## config.mk

```make
export PLATFORM = ihp-sg13g2
export DESIGN_NAME = control_unit_mc
export DESIGN_NICKNAME = d
export VERILOG_FILES = /design/src/rtl/control_unit_mc.sv
export SDC_FILE = /design/constraint.sdc
export NUM_CORES = 1
export LEC_CHECK = 0
export BUFFER_PORTS_ARGS = -buffer_cell sg13g2_buf_4
export CORE_MARGIN = 17
export CORE_UTILIZATION = 45
export CTS_BUF_LIST = sg13g2_buf_2
export DETAILED_ROUTE_END_ITERATION = 10
export GPL_TIMING_DRIVEN = 0
export PLACE_DENSITY = 0.71
export SLEW_MARGIN = 20
export SYNTH_ARGS = -nofsm -noshare
export SYNTH_HDL_FRONTEND = slang
export SYNTH_SLANG_ARGS = --single-unit
```

## constraint.sdc

```tcl
create_clock -name clk -period 1.17 [get_ports clk]
set_clock_uncertainty 0.05 [all_clocks]
set_input_delay 0.117 -clock clk [delete_from_list [all_inputs] [get_ports clk]]
set_output_delay 0.117 -clock clk [all_outputs]
set_load 0.01 [all_outputs]
```

## src/rtl/control_unit_mc.sv

```systemverilog
// Multicycle control FSM for the 64-bit RISC-V datapath: sequences fetch, decode,
// execute, memory and write-back, counts retired instructions and traps unsupported encodings.
module control_unit_mc #(
   parameter int unsigned MEM_WAIT = 1,
   parameter int unsigned CNT_W    = 32
) (
   input  logic             clk,
   input  logic             rst_n,
   input  logic             run,
   input  logic [6:0]       opcode,
   input  logic [2:0]       funct3,
   input  logic [3:0]       alu_flags,
   output logic             ir_we,
   output logic             pc_we,
   output logic             pc_src,
   output logic [3:0]       alu_cmd,
   output logic             alu_src,
   output logic             rf_src,
   output logic             rf_we,
   output logic             d_mem_we,
   output logic             illegal,
   output logic [2:0]       state,
   output logic [CNT_W-1:0] instret
);

   typedef enum logic [2:0] {
      S_FETCH  = 3'd0,
      S_DECODE = 3'd1,
      S_EXEC   = 3'd2,
      S_MEM    = 3'd3,
      S_WB     = 3'd4,
      S_TRAP   = 3'd7
   } state_e;

   typedef enum logic [3:0] {
      C_NONE = 4'd0,
      C_R    = 4'd1,
      C_I    = 4'd2,
      C_LD   = 4'd3,
      C_ST   = 4'd4,
      C_BEQ  = 4'd5,
      C_BNE  = 4'd6,
      C_LUI  = 4'd7,
      C_JAL  = 4'd8
   } class_e;

   localparam logic [3:0] WAIT_LAST = 4'(MEM_WAIT - 1);

   state_e           state_q, state_d;
   class_e           class_q, class_d;
   logic [3:0]       wait_q, wait_d;
   logic [CNT_W-1:0] instret_q, instret_d;
   logic             illegal_q, illegal_d;
   logic             mem_last_s;
   logic             unused_flags_s;

   function automatic class_e decode_class(input logic [6:0] op, input logic [2:0] f3);
      class_e c;
      case (op)
         7'b0110011: c = C_R;
         7'b0010011: c = C_I;
         7'b0000011: c = C_LD;
         7'b0100011: c = C_ST;
         7'b1100011: begin
            if (f3 == 3'b000) begin
               c = C_BEQ;
            end else if (f3 == 3'b001) begin
               c = C_BNE;
            end else begin
               c = C_NONE;
            end
         end
         7'b0110111: c = C_LUI;
         7'b1101111: c = C_JAL;
         default:    c = C_NONE;
      endcase
      return c;
   endfunction

   // {alu_cmd, alu_src} for a latched class
   function automatic logic [4:0] alu_ctrl(input class_e c);
      logic [4:0] v;
      case (c)
         C_R:          v = {4'b0000, 1'b0};
         C_I, C_LD:    v = {4'b0001, 1'b1};
         C_ST:         v = {4'b0010, 1'b1};
         C_BEQ, C_BNE: v = {4'b0011, 1'b0};
         C_LUI:        v = {4'b0100, 1'b1};
         C_JAL:        v = {4'b0101, 1'b1};
         default:      v = 5'b00000;
      endcase
      return v;
   endfunction

   assign mem_last_s     = (wait_q == WAIT_LAST);
   assign unused_flags_s = ^alu_flags[2:0];
   assign state          = state_q;
   assign instret        = instret_q;
   assign illegal        = illegal_q;

   // State, class, wait counter, retire counter and sticky trap flag
   always_ff @(posedge clk or negedge rst_n) begin
      if (!rst_n) begin
         state_q   <= S_FETCH;
         class_q   <= C_NONE;
         wait_q    <= 4'd0;
         instret_q <= '0;
         illegal_q <= 1'b0;
      end else begin
         state_q   <= state_d;
         class_q   <= class_d;
         wait_q    <= wait_d;
         instret_q <= instret_d;
         illegal_q <= illegal_d;
      end
   end

   // Next-state logic
   always_comb begin
      state_d   = state_q;
      class_d   = class_q;
      wait_d    = wait_q;
      illegal_d = illegal_q;
      case (state_q)
         S_FETCH: begin
            if (run) begin
               state_d = S_DECODE;
            end else begin
               state_d = S_FETCH;
            end
         end
         S_DECODE: begin
            class_d = decode_class(opcode, funct3);
            if (class_d == C_NONE) begin
               state_d   = S_TRAP;
               illegal_d = 1'b1;
            end else begin
               state_d = S_EXEC;
            end
         end
         S_EXEC: begin
            case (class_q)
               C_R, C_I, C_LUI:      state_d = S_WB;
               C_LD, C_ST: begin
                  state_d = S_MEM;
                  wait_d  = 4'd0;
               end
               C_BEQ, C_BNE, C_JAL: state_d = S_FETCH;
               default: begin
                  state_d   = S_TRAP;
                  illegal_d = 1'b1;
               end
            endcase
         end
         S_MEM: begin
            if (!mem_last_s) begin
               wait_d = wait_q + 4'd1;
            end else if (class_q == C_LD) begin
               state_d = S_WB;
            end else if (class_q == C_ST) begin
               state_d = S_FETCH;
            end else begin
               state_d   = S_TRAP;
               illegal_d = 1'b1;
            end
         end
         S_WB:    state_d = S_FETCH;
         S_TRAP:  state_d = S_TRAP;
         default: begin
            state_d   = S_TRAP;
            illegal_d = 1'b1;
         end
      endcase
   end

   // Datapath strobes from state and latched class; fetch strobe is gated by reset
   always_comb begin
      ir_we    = 1'b0;
      pc_we    = 1'b0;
      pc_src   = 1'b0;
      alu_cmd  = 4'b0000;
      alu_src  = 1'b0;
      rf_src   = 1'b0;
      rf_we    = 1'b0;
      d_mem_we = 1'b0;
      case (state_q)
         S_FETCH: ir_we = run & rst_n;
         S_EXEC: begin
            {alu_cmd, alu_src} = alu_ctrl(class_q);
            if (class_q == C_BEQ) begin
               pc_we  = 1'b1;
               pc_src = alu_flags[3];
            end else if (class_q == C_BNE) begin
               pc_we  = 1'b1;
               pc_src = ~alu_flags[3];
            end else if (class_q == C_JAL) begin
               pc_we  = 1'b1;
               pc_src = 1'b1;
            end else begin
               pc_we  = 1'b0;
            end
         end
         S_MEM: begin
            {alu_cmd, alu_src} = alu_ctrl(class_q);
            if ((class_q == C_ST) && mem_last_s) begin
               d_mem_we = 1'b1;
               pc_we    = 1'b1;
            end else begin
               d_mem_we = 1'b0;
            end
         end
         S_WB: begin
            {alu_cmd, alu_src} = alu_ctrl(class_q);
            rf_we  = 1'b1;
            pc_we  = 1'b1;
            rf_src = (class_q == C_LD);
         end
         default: ir_we = 1'b0;
      endcase
   end

   // An instruction retires on its final PC update
   always_comb begin
      if (pc_we) begin
         instret_d = instret_q + CNT_W'(1);
      end else begin
         instret_d = instret_q;
      end
   end

endmodule

```

======== Word-level counts from Yosys, hierarchy flattened ========
Memories as Yosys holds them, arrays and structs flattened.
Index checks and enable logic that the tools add are counted.
cells by class
  add/subtract/negate cells ............... 2
  eq/ne operators ......................... 28
  mux-type cells .......................... 34
  bitwise logic cells ..................... 3
  reduce and logical (&&, ||, !) cells .... 13
operator list
  cell                                                              number
  32-bit by 1-bit adder with 32-bit output (second input constant)  1
  4-bit case mux with 7 select lines                                1
  7-bit by 6-bit == test with 1-bit output (second input constant)  3
  3-bit 2-to-1 mux                                                  6
  1-bit 2-to-1 mux                                                  17
  4-bit by 3-bit == test with 1-bit output (second input constant)  4
  3-bit case mux with 5 select lines                                1
  7-bit == test (second input constant)                             2
  4-bit 2-to-1 mux                                                  3
  2-bit != test (second input constant)                             6
  4-bit case mux with 3 select lines                                1
  3-bit case mux with 3 select lines                                1
  3-bit OR reduction                                                3
  4-bit by 2-bit == test with 1-bit output (second input constant)  2
  4-bit zero test                                                   2
  4-bit case mux with 2 select lines                                1
  8-bit OR reduction                                                1
  7-bit by 2-bit == test with 1-bit output (second input constant)  1
  7-bit by 5-bit == test with 1-bit output (second input constant)  1
  3-bit by 1-bit == test with 1-bit output (second input constant)  2
  3-bit by 2-bit == test with 1-bit output (second input constant)  2
  3-bit == test (second input constant)                             2
  3-bit zero test                                                   2
  1-bit case mux with 3 select lines                                2
  other kinds (12)                                                  13
word-level totals
  flip-flop bits (word level) ............. 44
  memory bits (read-only) ................. 192
  output and inout bits ................... 47
  memories kept ........................... 3
memories
  name             words  bits a word  rd ports  clocked after Yosys merged registers in  wr ports  RTL line  RTL
  (no name shown)  16     4            1         0                                        0         83        case (c)
  (no name shown)  16     4            1         0                                        0         83
  (no name shown)  16     4            1         0                                        0         83

======== Depth between registers and ports, before layout ========
Gate-level depths: netlist of the first run.
  depth after elaboration ................. 8
  mapped depth ............................ 8
  gate-level depth less buffers ........... 6

======== Worst setup path before layout of the first run ========
No wires, ideal clock.
  path kind ............................... register to register
  start point ............................. reg instret_q[1] (netlist: instret[1])
  end point ............................... reg instret_q[31] (netlist: instret[31])
  library setup time ...................... 124 ps
  arrival time ............................ 1096 ps
  data required time ...................... 996 ps
  path slack .............................. -100 ps
  stages on the path, launching flop included .. 6
  buffers on the path ..................... 0
  period minus slack after synthesis ...... 1270 ps
  path through ............................ dfrbpq_1 nand4_1 nor4_1 nand4_1 a21oi_1 xor2_1
between the ends
  word-level cells in the longest chain between the ends .. 1
RTL lines
  item                                      RTL line  RTL
  from (decl)                               52        logic [CNT_W-1:0] instret_q, instret_d;
  from (signal assigned)                    113       instret_q <= instret_d;
  32-bit by 1-bit adder with 32-bit output  225       instret_d = instret_q + CNT_W'(1);
Every way passes these cells.
A chain may end at the register's enable or synchronous reset.

======== Final worst setup path of the first run ========
  start point ............................. reg state_q[1] (netlist: state[1])
  end point ............................... reg instret_q[29] (netlist: instret[29])
between the ends
  word-level cells in the longest chain between the ends .. 2
  elaborated cells on any way between the ends .. 4
  those cells by class .................... eq/ne: 3; mux: 1
RTL lines
  item                                                                       RTL line  RTL
  from (decl)                                                                49        state_e state_q, state_d;
  from (signal assigned)                                                     110       state_q <= state_d;
  3-bit == test or 3-bit by 2-bit == test with 1-bit output (tied branches)  186       case (state_q)
  1-bit case mux with 3 select lines (*)                                     186
Mark *: on every way between the ends. The rest lies on a longest branch, timed or not.

==> impl_results.html, run 1 <==
<table>
<tr><th>Metric</th><th>Value</th></tr>
<tr><th colspan="2">Clock tree</th></tr>
<tr><td>CTS sink cnt</td><td>44</td></tr>
<tr><td>Maximum root-to-sink buffer count</td><td>2</td></tr>
<tr><td>Root buffer selected by CTS</td><td>sg13g2_buf_2</td></tr>
<tr><td>Clock H-tree levels</td><td>3</td></tr>
<tr><td>Clock input transition at the sequential cells of the worst setup and hold paths</td><td>0.09 ns</td></tr>
<tr><td>Insertion delay to the later sink of the worst-skew pair</td><td>0.26 ns</td></tr>
<tr><td>Num CTS Buffers</td><td>9</td></tr>
<tr><td>CTS tree</td><td>built</td></tr>
<tr><th colspan="2">Timing</th></tr>
<tr><td>Total negative slack for setup checks</td><td>-8.38 ns</td></tr>
<tr><td>Total of endpoints with negative setup slack in the final report</td><td>48</td></tr>
<tr><td>Time the final worst path needs with I/O delays and setup</td><td>1.42 ns</td></tr>
<tr><td>Unrepaired setup endpoints after global routing</td><td>true</td></tr>
<tr><td>Worst Slack Setup Final</td><td>-0.255 ns</td></tr>
<tr><td>Final-report hold violation count</td><td>0</td></tr>
<tr><td>Max-fanout violation count</td><td>0</td></tr>
<tr><td>Number of pins exceeding their max-slew limit in the final report</td><td>0</td></tr>
<tr><td>Highest Clock Rate</td><td>0.702 GHz</td></tr>
<tr><td>Fin crit share</td><td>1.22</td></tr>
<tr><td>Slew at the pin closest to its max-slew limit</td><td>0.293 ns</td></tr>
<tr><td>Worst slew margin</td><td>0.883</td></tr>
<tr><th colspan="2">Synthesis</th></tr>
<tr><td>Most area-consuming cells after synthesis</td><td>sg13g2_dfrbpq_1, sg13g2_xor2_1, sg13g2_a21oi_1</td></tr>
<tr><td>Mapped Area</td><td>4880 um2</td></tr>
<tr><td>Primary flip-flop cell chosen by synthesis mapping</td><td>sg13g2_dfrbpq_1</td></tr>
<tr><td>Sequential share of the synthesized area</td><td>0.442</td></tr>
<tr><td>Synth top area share</td><td>0.442</td></tr>
<tr><td>Yosys top cell by area</td><td>sg13g2_dfrbpq_1</td></tr>
<tr><td>Synth warnings</td><td>1</td></tr>
<tr><td>Avg Synthesized Cell Area</td><td>15.5 um2</td></tr>
<tr><td>Count of cell types in the netlist</td><td>32</td></tr>
<tr><td>Gate count of the mapped netlist</td><td>314</td></tr>
<tr><td>Flip-flop and latch count after synthesis</td><td>44</td></tr>
<tr><td>Post-synthesis net count</td><td>331</td></tr>
<tr><th colspan="2">Run status</th></tr>
<tr><td>Violations in the final reports</td><td>negative setup slack</td></tr>
<tr><td>Outcome</td><td>finished, violations left</td></tr>
<tr><th colspan="2">Route</th></tr>
<tr><td>Count of antenna-violating nets left after detailed routing</td><td>0</td></tr>
<tr><td>Number of search-and-repair iterations in the first detailed-routing pass</td><td>4</td></tr>
<tr><td>Routed wire length per instance</td><td>24.9 um</td></tr>
<tr><td>Drt initial violations</td><td>265</td></tr>
<tr><td>WL final</td><td>12000 um</td></tr>
<tr><td>DRC viols</td><td>0</td></tr>
<tr><td>Post-detailed-route via-to-cell ratio</td><td>5.93</td></tr>
<tr><td>Total vias in the final route</td><td>2854</td></tr>
<tr><th colspan="2">Placement</th></tr>
<tr><td>Port bufs</td><td>59</td></tr>
<tr><td>Half-perimeter wire length after placement</td><td>8000 um</td></tr>
<tr><td>Global placement routability congestion</td><td>0.538</td></tr>
<tr><th colspan="2">Power</th></tr>
<tr><td>Leakage power summed over all cells</td><td>0.267 uW</td></tr>
<tr><td>Power density normalized to cell area</td><td>365 nW/um2</td></tr>
<tr><td>Peak supply drop</td><td>4910 uV</td></tr>
<tr><th colspan="2">GRT</th></tr>
<tr><td>Overall routing resource usage</td><td>0.0842</td></tr>
<tr><td>Pin count of the biggest net entering global routing</td><td>9</td></tr>
<tr><td>GR Overflow Total</td><td>0</td></tr>
<tr><td>Via count of the first global-routing pass</td><td>2769</td></tr>
<tr><td>First-pass GRT wire length</td><td>18400 um</td></tr>
<tr><td>Initial antenna violation count</td><td>0</td></tr>
<tr><th colspan="2">Setup path</th></tr>
<tr><td>Cells traversed along the worst timing path</td><td>buf_2, buf_8, buf_8, nand2b_1, nor2_2, o21ai_1, buf_4, buf_2, buf_8, a21oi_2, xor2_1</td></tr>
<tr><td>Startpoint type of the worst setup path</td><td>flop</td></tr>
<tr><td>Required time of the critical path</td><td>1.25 ns</td></tr>
<tr><td>Setup slack of the worst register-to-register path</td><td>-0.25 ns</td></tr>
<tr><td>CP max FO</td><td>8</td></tr>
<tr><td>Worst path top cell family by delay</td><td>buffers and inverters</td></tr>
<tr><td>Max stage delay cell, worst path</td><td>sg13g2_dfrbpq_2</td></tr>
<tr><td>Worst Path Buf+Inv</td><td>6</td></tr>
<tr><td>CP most frequent cell</td><td>sg13g2_buf_8</td></tr>
<tr><td>Critical path class</td><td>flop to flop</td></tr>
<tr><td>Delay of the slowest cell on the worst path</td><td>0.23 ns</td></tr>
<tr><td>CP arrival</td><td>1.51 ns</td></tr>
<tr><td>Critical path endpoint category</td><td>flop</td></tr>
<tr><th colspan="2">Floorplan</th></tr>
<tr><td>Tapcells</td><td>0</td></tr>
<tr><td>Die Wd</td><td>138 um</td></tr>
<tr><td>Number of top-level design ports</td><td>64</td></tr>
<tr><td>Initial Util</td><td>0.461</td></tr>
<tr><td>Overall die area</td><td>19100 um2</td></tr>
<tr><td>Height of the chip</td><td>138 um</td></tr>
<tr><td>Area of the placeable core</td><td>10600 um2</td></tr>
<tr><td>Row cnt</td><td>27</td></tr>
<tr><th colspan="2">Finish</th></tr>
<tr><td>Antenna diodes</td><td>0</td></tr>
<tr><td>Share of post-route cells with drive strength above 1</td><td>0.399</td></tr>
<tr><td>Nets@finish</td><td>493</td></tr>
<tr><td>Synthesis-to-finish area growth</td><td>49.6%</td></tr>
<tr><td>Fin util</td><td>0.689</td></tr>
<tr><td>Area of all sequential standard cells</td><td>2190 um2</td></tr>
<tr><td>Fillers</td><td>502</td></tr>
<tr><td>Total area of multi-input combinational cells</td><td>2660 um2</td></tr>
<tr><th colspan="2">Worst hold path</th></tr>
<tr><td>Class of the tightest hold or removal check</td><td>input pin to flop</td></tr>
<tr><th colspan="2">Job</th></tr>
<tr><td>Maxcap violations</td><td>0</td></tr>
</table>
cell families (layout without fill, tap and decap cells):
group / count (synthesis) / in the layout / share of synthesized area
and+or+nand+nor: 128 / 128 / 0.249
AOI/OAI and AO/OA: 68 / 68 / 0.136
DFF: 44 / 44 / 0.442
xor gates and xnor gates: 36 / 36 / 0.107
buffers and inverters: 36 / 203 / 0.0610
other: 1 / 1 / 0.00149
muxes: 1 / 1 / 0.00372
sequential cells by signal, indices dropped and copies added, names as in the netlist:
signal,count
wait_q,4
instret,32
state,3
illegal,1
class_q,4
path summary, 6_finish.rpt:
path / from / endpoint / cells after the start
worst max-delay path: state[1] / instret[29] / 11
worst min-delay path: opcode[2] / class_q[0] / 4
worst max register to register: state[1] / instret[29] / 11
worst min register to register: instret[31] / instret[31] / 1
max in group asynchronous: rst_n / instret[17] / 3
min in group asynchronous: rst_n / wait_q[1] / 2
final cells by class:
cell class / instances / area share
Timing Repair Buffer: 153 / 0.268
Multi-Input combinational cell: 233 / 0.365
Sequential cell: 44 / 0.301
Clock inverter: 4 / 0.00299
Buffer: 16 / 0.0333
Inverter: 18 / 0.0139
Tie cell: 1 / 0.000995
Clock buffer: 12 / 0.0149
worst reg2reg max path, stage by stage, from the launching register on:
cell	delay, ns
sg13g2_dfrbpq_2	0.23
sg13g2_buf_2	0.09
sg13g2_buf_8	0.07
sg13g2_buf_8	0.06
sg13g2_nand2b_1	0.09
sg13g2_nor2_2	0.12
sg13g2_o21ai_1	0.09
sg13g2_buf_4	0.11
sg13g2_buf_2	0.11
sg13g2_buf_8	0.10
sg13g2_a21oi_2	0.08
sg13g2_xor2_1	0.11
where the power goes:
group | switching (uW) | internal [uW]
combinational | 54.2 | 45.0
sequential | 0.727 | 2000
clock | 354 | 211
total | 409 | 2250
stage by stage:
stage | instances | setup WS (ns) | total power, uW | instance area, um2 | hold slack, ns
6_report | 481 | -0.255 | 2660 | 7290 | 0.0596
5_1_grt | 481 | -0.338 | 2750 | 7290 | 0.0359
4_1_cts | 456 | -0.305 | 2680 | 6890 | 0.0314
3_5_place_dp | 396 | -0.494 | 2120 | 6080 | 0.223
3_3_place_gp | 373 | -0.281 | 2110 | 5910 | 0.221
2_1_floorplan | 314 | -0.0669 | 2060 | 5060 | 0.164
cell usage after synthesis (all sizes together) (8+ instances only):
| cell | n |
|---|---|
| buf | 18 |
| nor4 | 9 |
| nand2 | 21 |
| inv | 18 |
| nor3 | 10 |
| a21oi | 38 |
| and2 | 11 |
| nand2b | 8 |
| o21ai | 17 |
| xor2 | 30 |
| nor2 | 16 |
| dfrbpq | 44 |
| nand3 | 22 |
| nand4 | 17 |
placed cells by master, fill, tap and decap left out, drive strengths merged:
cell	count
nand4	17
tielo	1
buf	180
a21oi	38
nor2	16
nand3	22
o21ai	17
and3	4
nor3	10
nand2	21
mux2	1
nand2b	8
nor2b	3
and4	1
dlygate4sd3	1
xor2	30
inv	22
xnor2	6
nor4	9
nand3b	3
and2	11
or2	2
or4	1
a22oi	6
a21o	5
dfrbpq	44
a221oi	2
timing repair:
item / in CTS / in global routing
endpoints found under the hold margin: 1 / 0
setup endpoints to repair: 49 / 51
hold buffers: 1 / 0
gates resized for setup: 64 / 44
cloned: 0 / 0
pin swaps: 23 / 20
setup buffers: 46 / 32
per-layer routing:
layer	routed length, um	global-route usage
Metal4	569	0.000732
Metal2	6470	0.226
Metal5	0	0
Metal3	4960	0.124
No activity file was read; power rests on OpenSTA's default activity.
==> run 2, diff against run 1 <==
Settings changed: ABC_AREA from default to 1, PLACE_DENSITY 0.71 to 0.73.
==> impl_results.html, run 2 <==
<table>
<tr><th>Metric</th><th>Value</th></tr>
<tr><th colspan="2">Power</th></tr>
<tr><td>Portion of total power attributed to the clock network</td><td>0.207</td></tr>
<tr><td>Switching power summed over all nets</td><td>381 uW</td></tr>
<tr><td>Internal Power</td><td>2210 uW</td></tr>
<tr><td>Switching Share</td><td>0.147</td></tr>
<tr><td>Peak supply drop</td><td>5370 uV</td></tr>
<tr><td>Power density normalized to cell area</td><td>413 nW/um2</td></tr>
<tr><td>Sequential share of power</td><td>0.766</td></tr>
<tr><td>Combinational share of power</td><td>0.027</td></tr>
<tr><td>Leakage power summed over all cells</td><td>0.229 uW</td></tr>
<tr><th colspan="2">Floorplan</th></tr>
<tr><td>Height of the chip</td><td>131 um</td></tr>
<tr><td>Tapcells</td><td>0</td></tr>
<tr><td>Number of top-level design ports</td><td>64</td></tr>
<tr><td>Die Wd</td><td>131 um</td></tr>
<tr><td>Row cnt</td><td>25</td></tr>
<tr><td>Area of the placeable core</td><td>9070 um2</td></tr>
<tr><td>Overall die area</td><td>17100 um2</td></tr>
<tr><td>Initial Util</td><td>0.463</td></tr>
<tr><th colspan="2">Setup path</th></tr>
<tr><td>Startpoint type of the worst setup path</td><td>flop</td></tr>
<tr><td>CP arrival</td><td>1.83 ns</td></tr>
<tr><td>Critical path class</td><td>flop to flop</td></tr>
<tr><td>Required time of the critical path</td><td>1.26 ns</td></tr>
<tr><td>Critical path endpoint category</td><td>flop</td></tr>
<tr><td>CP max FO</td><td>4</td></tr>
<tr><td>Setup slack of the worst register-to-register path</td><td>-0.57 ns</td></tr>
<tr><th colspan="2">Finish</th></tr>
<tr><td>Antenna diodes</td><td>0</td></tr>
<tr><td>Flip-flop count of the largest register, all copies and words added</td><td>32</td></tr>
<tr><td>Share of post-route cells with drive strength above 1</td><td>0.393</td></tr>
<tr><td>Synthesis-to-finish area growth</td><td>49.2%</td></tr>
<tr><td>Final design area excluding fillers</td><td>6270 um2</td></tr>
<tr><td>Most frequent cells in the layout</td><td>sg13g2_buf_1, sg13g2_buf_4, sg13g2_inv_1, sg13g2_buf_2, sg13g2_dfrbpq_1</td></tr>
<tr><td>Nets@finish</td><td>458</td></tr>
<tr><th colspan="2">Clock tree</th></tr>
<tr><td>Clock H-tree levels</td><td>3</td></tr>
<tr><td>Insertion delay to the later sink of the worst-skew pair</td><td>0.26 ns</td></tr>
<tr><td>Hold bufs inserted after CTS</td><td>0</td></tr>
<tr><td>Num CTS Buffers</td><td>9</td></tr>
<tr><td>Clock input transition at the sequential cells of the worst setup and hold paths</td><td>0.07 ns</td></tr>
<tr><td>Root buffer selected by CTS</td><td>sg13g2_buf_2</td></tr>
<tr><td>CTS tree</td><td>built</td></tr>
<tr><td>Maximum root-to-sink buffer count</td><td>2</td></tr>
<tr><td>CTS sink cnt</td><td>44</td></tr>
<tr><th colspan="2">Timing</th></tr>
<tr><td>Fin crit share</td><td>1.48</td></tr>
<tr><td>Fin Hold WS</td><td>0.0555 ns</td></tr>
<tr><td>Unrepaired setup endpoints after global routing</td><td>true</td></tr>
<tr><td>Time the final worst path needs with I/O delays and setup</td><td>1.74 ns</td></tr>
<tr><td>Number of pins exceeding their max-slew limit in the final report</td><td>0</td></tr>
<tr><td>Max-fanout violation count</td><td>0</td></tr>
<tr><td>Worst Slack Setup Final</td><td>-0.567 ns</td></tr>
<tr><td>Worst slew margin</td><td>0.902</td></tr>
<tr><td>Total of endpoints with negative setup slack in the final report</td><td>50</td></tr>
<tr><td>Slew at the pin closest to its max-slew limit</td><td>0.247 ns</td></tr>
<tr><td>Highest Clock Rate</td><td>0.576 GHz</td></tr>
<tr><td>Final-report hold violation count</td><td>0</td></tr>
<tr><th colspan="2">Synthesis</th></tr>
<tr><td>Most area-consuming cells after synthesis</td><td>sg13g2_dfrbpq_1, sg13g2_inv_1, sg13g2_a21oi_1</td></tr>
<tr><td>Sequential share of the synthesized area</td><td>0.513</td></tr>
<tr><td>Yosys top cell by area</td><td>sg13g2_dfrbpq_1</td></tr>
<tr><td>Gate count of the mapped netlist</td><td>283</td></tr>
<tr><td>Top cell types by occurrence after synthesis</td><td>sg13g2_inv_1, sg13g2_dfrbpq_1, sg13g2_nor2_1</td></tr>
<tr><td>Post-synthesis net count</td><td>300</td></tr>
<tr><td>Primary flip-flop cell chosen by synthesis mapping</td><td>sg13g2_dfrbpq_1</td></tr>
<tr><td>Mapped Area</td><td>4200 um2</td></tr>
<tr><td>Avg Synthesized Cell Area</td><td>14.9 um2</td></tr>
<tr><td>Synth top area share</td><td>0.513</td></tr>
<tr><td>Most used standard cell by instance count after synthesis</td><td>sg13g2_inv_1</td></tr>
<tr><td>Synth warnings</td><td>1</td></tr>
<tr><td>Count of cell types in the netlist</td><td>27</td></tr>
<tr><td>Flip-flop and latch count after synthesis</td><td>44</td></tr>
<tr><th colspan="2">Worst hold path</th></tr>
<tr><td>Class of the tightest hold or removal check</td><td>input pin to flop</td></tr>
<tr><th colspan="2">GRT</th></tr>
<tr><td>Pin count of the biggest net entering global routing</td><td>9</td></tr>
<tr><td>Via count of the first global-routing pass</td><td>2400</td></tr>
<tr><td>First-pass GRT wire length</td><td>15100 um</td></tr>
<tr><td>Initial antenna violation count</td><td>0</td></tr>
<tr><td>Overall routing resource usage</td><td>0.0780</td></tr>
<tr><td>GR Overflow Total</td><td>0</td></tr>
<tr><th colspan="2">Route</th></tr>
<tr><td>Routed wire length per instance</td><td>22.0 um</td></tr>
<tr><td>Number of search-and-repair iterations in the first detailed-routing pass</td><td>4</td></tr>
<tr><td>Post-detailed-route via-to-cell ratio</td><td>5.55</td></tr>
<tr><td>Drt initial violations</td><td>230</td></tr>
<tr><td>Total vias in the final route</td><td>2469</td></tr>
<tr><td>DRC viols</td><td>0</td></tr>
<tr><td>Count of antenna-violating nets left after detailed routing</td><td>0</td></tr>
<tr><td>WL final</td><td>9810 um</td></tr>
<tr><th colspan="2">Placement</th></tr>
<tr><td>Placement-stage cell area</td><td>5150 um2</td></tr>
<tr><td>Minimum setup slack after placement</td><td>-0.849 ns</td></tr>
<tr><td>Half-perimeter wire length after placement</td><td>5950 um</td></tr>
<tr><td>Port bufs</td><td>59</td></tr>
<tr><td>Global placement routability congestion</td><td>0.515</td></tr>
<tr><th colspan="2">Run status</th></tr>
<tr><td>Outcome</td><td>finished, violations left</td></tr>
<tr><td>Violations in the final reports</td><td>negative setup slack</td></tr>
<tr><th colspan="2">Job</th></tr>
<tr><td>Maxcap violations</td><td>0</td></tr>
</table>
run 2: cell count changes in the layout (fill, tap and decap cells not counted), moves of 8 or more:
cell / before / now
sg13g2_inv_1: 20 / 44
sg13g2_a21oi_2: 31 / 12
sg13g2_dfrbpq_2: 21 / 11
sg13g2_inv_2: 2 / 10
sg13g2_buf_8: 24 / 9
sg13g2_xor2_1: 30 / 6
sg13g2_dfrbpq_1: 23 / 33
sg13g2_nand4_1: 17 / 8
sg13g2_nor2_2: 3 / 16
sg13g2_nor3_2: 2 / 10
run 2: final cells by class:
| class | instances | area, um2 |
|---|---|---|
| multi-input combinational | 182 | 1910 |
| timing repair buffer | 147 | 1710 |
| clock inverter | 4 | 21.8 |
| buffer | 1 | 7.26 |
| clock buffer | 11 | 99.8 |
| inverter | 55 | 345 |
| fill | 419 | 2800 |
| tie | 1 | 7.26 |
| sequential | 44 | 2180 |
run 2: logic make-up after synthesis:
group / synth area share
simple gates: 0.265
buf+inv: 0.0747
flops: 0.513
compound gates: 0.0893
xor+xnor: 0.0518
mux: 0.00432
other cells: 0.00173
run 2: per-layer routing:
metal	track usage	wire (um)	part of all wire
Metal2	0.220	5530	0.56
Metal3	0.108	3920	0.40
Metal4	0	355	0.036
Metal5	0	0	0
run 2: timing repair:
item | CTS | global route
hold endpoints to repair | 0 | 0
cloned | 0 | 0
setup buffers | 97 | 38
pin swaps | 24 | 27
setup endpoints to repair | 43 | 50
resized for setup | 44 | 57
run 2: power groups by stage:
stage	Combinational [uW]	Clock, uW	Sequential (uW)
final	70.5	536	1980
after global routing	77.5	598	1980
after CTS	71.5	544	1980
after detailed placement	68.4	0	2020
after global placement	60.8	0	2020
after floorplan	14.4	0	2030
run 2: worst max-delay path, cell delays in order, from the launching register on:
cell and delay [ns]:
sg13g2_dfrbpq_2 0.22, sg13g2_inv_4 0.03, sg13g2_nor2_2 0.06, sg13g2_nand3_1 0.13, sg13g2_nand2_2 0.08, sg13g2_nand2_2 0.06
sg13g2_nand2_2 0.04, sg13g2_buf_2 0.08, sg13g2_nand4_1 0.12, sg13g2_buf_2 0.13, sg13g2_nor3_2 0.08, sg13g2_nand3_1 0.09
sg13g2_buf_4 0.10, sg13g2_buf_2 0.08, sg13g2_nor2_2 0.07, sg13g2_nand3_1 0.09, sg13g2_nand2_1 0.05, sg13g2_nand2_1 0.05
run 2: worst paths after layout:
| check | startpoint | endpoint | cells past startpoint |
|---|---|---|---|
| min | funct3[0] | class_q[0] | 4 |
| max in group asynchronous | rst_n | illegal | 3 |
| max | class_q[2] | instret[28] | 17 |
| max reg2reg | class_q[2] | instret[28] | 17 |
| min in group asynchronous | rst_n | instret[31] | 2 |
| min reg2reg | wait_q[0] | wait_q[0] | 1 |
run 2: metrics by stage:
| stage | power (uW) | util | cells | setup TNS, ns |
|---|---|---|---|---|
| after floorplan | 2040 | - | 283 | -6.77 |
| after global placement | 2090 | 0.561 | 342 | -12.76 |
| after detailed placement | 2090 | 0.567 | 350 | -15.16 |
| after CTS | 2600 | 0.664 | 444 | -9.90 |
| after global routing | 2650 | 0.691 | 445 | -18.26 |
| final | 2590 | 0.691 | 445 | -12.63 |
==> run 3, diff against run 2 <==
--- a/config.mk
+++ b/config.mk
@@ -14,3 +14,3 @@
 export GPL_TIMING_DRIVEN = 0
-export PLACE_DENSITY = 0.73
+export PLACE_DENSITY = 0.7
 export SLEW_MARGIN = 20
==> constraint.sdc (replaced) <==
create_clock -name clk -period 2.09 [get_ports clk]
set_clock_uncertainty 0.05 [all_clocks]
set_input_delay 0.1045 -clock clk [delete_from_list [all_inputs] [get_ports clk]]
set_output_delay 0.1045 -clock clk [all_outputs]
set_load 0.01 [all_outputs]
==> impl_results.html, run 3 (synthesis results as in run 2) <==
<table>
<tr><th>Metric</th><th>Value</th></tr>
<tr><th colspan="2">Timing</th></tr>
<tr><td>Slew at the pin closest to its max-slew limit</td><td>0.289 ns</td></tr>
<tr><td>Fin crit share</td><td>0.891</td></tr>
<tr><td>Unrepaired setup endpoints after global routing</td><td>false</td></tr>
<tr><td>Time the final worst path needs with I/O delays and setup</td><td>1.86 ns</td></tr>
<tr><td>Highest Clock Rate</td><td>0.537 GHz</td></tr>
<tr><td>Worst Slack Setup Final</td><td>0.228 ns</td></tr>
<tr><td>Final-report hold violation count</td><td>0</td></tr>
<tr><td>Max-fanout violation count</td><td>0</td></tr>
<tr><td>Total of endpoints with negative setup slack in the final report</td><td>0</td></tr>
<tr><td>Number of pins exceeding their max-slew limit in the final report</td><td>0</td></tr>
<tr><td>Total negative slack for setup checks</td><td>0 ns</td></tr>
<tr><td>Worst slew margin</td><td>0.885</td></tr>
<tr><th colspan="2">Setup path</th></tr>
<tr><td>Reg2Reg Capture Point</td><td>instret[31]</td></tr>
<tr><td>Critical path class</td><td>flop to flop</td></tr>
<tr><td>Worst path top cell family by delay</td><td>simple AND/OR/NAND/NOR gates</td></tr>
<tr><td>Cell depth of the worst flop-to-flop path</td><td>13</td></tr>
<tr><td>Delay of the slowest cell on the worst path</td><td>0.24 ns</td></tr>
<tr><td>Launching point of the worst reg2reg path</td><td>class_q[2]</td></tr>
<tr><td>Worst Path Buf+Inv</td><td>3</td></tr>
<tr><td>Required time of the critical path</td><td>2.18 ns</td></tr>
<tr><td>Max stage delay cell, worst path</td><td>sg13g2_nand4_1</td></tr>
<tr><td>Setup slack of the worst register-to-register path</td><td>0.23 ns</td></tr>
<tr><td>Startpoint type of the worst setup path</td><td>flop</td></tr>
<tr><td>Cells traversed along the worst timing path</td><td>inv_4, nor2_2, inv_1, nor2_1, a21oi_1, nand2_2, nand4_1, nor3_2, nand3_1, buf_4, nor3_2, nand3_1, nand2_1</td></tr>
<tr><td>CP arrival</td><td>1.95 ns</td></tr>
<tr><td>Critical path endpoint category</td><td>flop</td></tr>
<tr><td>CP max FO</td><td>7</td></tr>
<tr><th colspan="2">Route</th></tr>
<tr><td>WL final</td><td>7650 um</td></tr>
<tr><td>Routed wire length per instance</td><td>20.5 um</td></tr>
<tr><td>Post-detailed-route via-to-cell ratio</td><td>5.40</td></tr>
<tr><td>Count of antenna-violating nets left after detailed routing</td><td>0</td></tr>
<tr><td>Total vias in the final route</td><td>2014</td></tr>
<tr><td>Drt initial violations</td><td>83</td></tr>
<tr><td>DRC viols</td><td>0</td></tr>
<tr><td>Number of search-and-repair iterations in the first detailed-routing pass</td><td>4</td></tr>
<tr><th colspan="2">Floorplan</th></tr>
<tr><td>Tapcells</td><td>0</td></tr>
<tr><td>Number of top-level design ports</td><td>64</td></tr>
<tr><td>Initial Util</td><td>0.463</td></tr>
<tr><td>Row cnt</td><td>25</td></tr>
<tr><td>Die Wd</td><td>131 um</td></tr>
<tr><td>Overall die area</td><td>17100 um2</td></tr>
<tr><td>Area of the placeable core</td><td>9070 um2</td></tr>
<tr><td>Height of the chip</td><td>131 um</td></tr>
<tr><th colspan="2">Finish</th></tr>
<tr><td>Flip-flop count of the largest register, all copies and words added</td><td>32</td></tr>
<tr><td>Most frequent cells in the layout</td><td>sg13g2_buf_4, sg13g2_inv_1, sg13g2_dfrbpq_1, sg13g2_nor2_1, sg13g2_a21oi_1</td></tr>
<tr><td>Antenna diodes</td><td>0</td></tr>
<tr><td>Fillers</td><td>513</td></tr>
<tr><td>Synthesis-to-finish area growth</td><td>26.5%</td></tr>
<tr><td>Share of post-route cells with drive strength above 1</td><td>0.231</td></tr>
<tr><td>Nets@finish</td><td>388</td></tr>
<tr><td>Most common cell after layout, fill and taps aside</td><td>sg13g2_buf_4</td></tr>
<tr><th colspan="2">Placement</th></tr>
<tr><td>Global placement routability congestion</td><td>0.519</td></tr>
<tr><td>Minimum setup slack after placement</td><td>0.0402 ns</td></tr>
<tr><td>Half-perimeter wire length after placement</td><td>6110 um</td></tr>
<tr><td>Port bufs</td><td>59</td></tr>
<tr><th colspan="2">Clock tree</th></tr>
<tr><td>CTS tree</td><td>built</td></tr>
<tr><td>Maximum root-to-sink buffer count</td><td>2</td></tr>
<tr><td>Insertion delay to the later sink of the worst-skew pair</td><td>0.26 ns</td></tr>
<tr><td>Clock input transition at the sequential cells of the worst setup and hold paths</td><td>0.07 ns</td></tr>
<tr><td>Clock H-tree levels</td><td>3</td></tr>
<tr><td>CTS sink cnt</td><td>44</td></tr>
<tr><td>Root buffer selected by CTS</td><td>sg13g2_buf_2</td></tr>
<tr><td>Hold bufs inserted after CTS</td><td>0</td></tr>
<tr><td>Num CTS Buffers</td><td>9</td></tr>
<tr><th colspan="2">Worst hold path</th></tr>
<tr><td>Min-Delay Path Depth</td><td>3</td></tr>
<tr><td>Worst hold start</td><td>run</td></tr>
<tr><td>Class of the tightest hold or removal check</td><td>input pin to flop</td></tr>
<tr><td>Endpoint, Worst Hold</td><td>state[0]</td></tr>
<tr><th colspan="2">Run status</th></tr>
<tr><td>Outcome</td><td>finished clean</td></tr>
<tr><th colspan="2">Power</th></tr>
<tr><td>Combinational share of power</td><td>0.027</td></tr>
<tr><td>Final Total Pwr</td><td>1420 uW</td></tr>
<tr><td>Switching Share</td><td>0.140</td></tr>
<tr><td>Leakage power summed over all cells</td><td>0.263 uW</td></tr>
<tr><td>Internal Power</td><td>1220 uW</td></tr>
<tr><td>Power density normalized to cell area</td><td>267 nW/um2</td></tr>
<tr><td>Sequential share of power</td><td>0.783</td></tr>
<tr><td>Portion of total power attributed to the clock network</td><td>0.189</td></tr>
<tr><td>Peak supply drop</td><td>1950 uV</td></tr>
<tr><td>Switching power summed over all nets</td><td>199 uW</td></tr>
<tr><th colspan="2">GRT</th></tr>
<tr><td>GR Overflow Total</td><td>0</td></tr>
<tr><td>Initial antenna violation count</td><td>0</td></tr>
<tr><td>Via count of the first global-routing pass</td><td>2061</td></tr>
<tr><td>Overall routing resource usage</td><td>0.0639</td></tr>
<tr><td>Pin count of the biggest net entering global routing</td><td>9</td></tr>
<tr><td>First-pass GRT wire length</td><td>12400 um</td></tr>
<tr><th colspan="2">Job</th></tr>
<tr><td>Maxcap violations</td><td>0</td></tr>
</table>
run 3: changes by cell type in the layout (fill, tap and decap cells not counted), sizes merged:
cell / previous run / this run
buf: 159 / 87
run 3: how the worst max path moves through the flow:
stage | to | slack [ns] | start | cells past startpoint
after global placement | instret[31] | 0.02 | state[0] | 11
after floorplan | instret[28] | 0.33 | state[0] | 11
after detailed placement | instret[19] | 0.04 | state[0] | 12
final | instret[31] | 0.23 | class_q[2] | 13
after global routing | instret[31] | 0.05 | state[1] | 12
after CTS | instret[19] | 0.02 | state[1] | 12
run 3: tightest hold or removal path, stage by stage:
cell and delay (ns):
sg13g2_buf_4 0.06, sg13g2_nand3_1 0.05, sg13g2_nand4_1 0.10
run 3: what timing repair did:
action                                  4_1_cts  5_1_grt
resized for setup                             0        2
endpoints found under the setup margin        0       12
setup buffers                                 0       10
run 3: stage by stage:
stage                     std cells  hold WS, ns  cell area (um2)  utilization
after floorplan                 283        0.152             4200            -
after global placement          342        0.228             5060        0.558
after detailed placement        350        0.233             5120        0.564
after CTS                       363       0.0310             5220        0.576
after global routing            373       0.0261             5320        0.586
final                           373       0.0529             5320        0.586
run 3: layout make-up:
class	instances	area (um2)	area share
Multi-Input combinational cell	182	1730	0.326
Timing Repair Buffer	77	1010	0.189
Inverter	55	307	0.0577
Clock buffer	9	81.6	0.0154
Sequential cell	44	2160	0.405
Clock inverter	4	21.8	0.00410
Buffer	1	7.26	0.00137
Tie cell	1	7.26	0.00137
run 3: power groups by stage:
stage	Sequential [uW]	Combinational, uW	Clock [uW]
after detailed placement	1130	38.6	0
after global routing	1110	43.1	309
after floorplan	1130	8.08	0
after global placement	1130	34.1	0
final	1110	38.5	269
after CTS	1110	38.8	279
run 3: per-layer routing:
metal	wire, um	GRT usage	up-vias	part of all wire
Metal2	4150	0.161	866	0.54
Metal5	0	0	-	0
Metal4	87	0	0	0.011
Metal3	3420	0.102	13	0.45
Metal1	-	-	1135	-
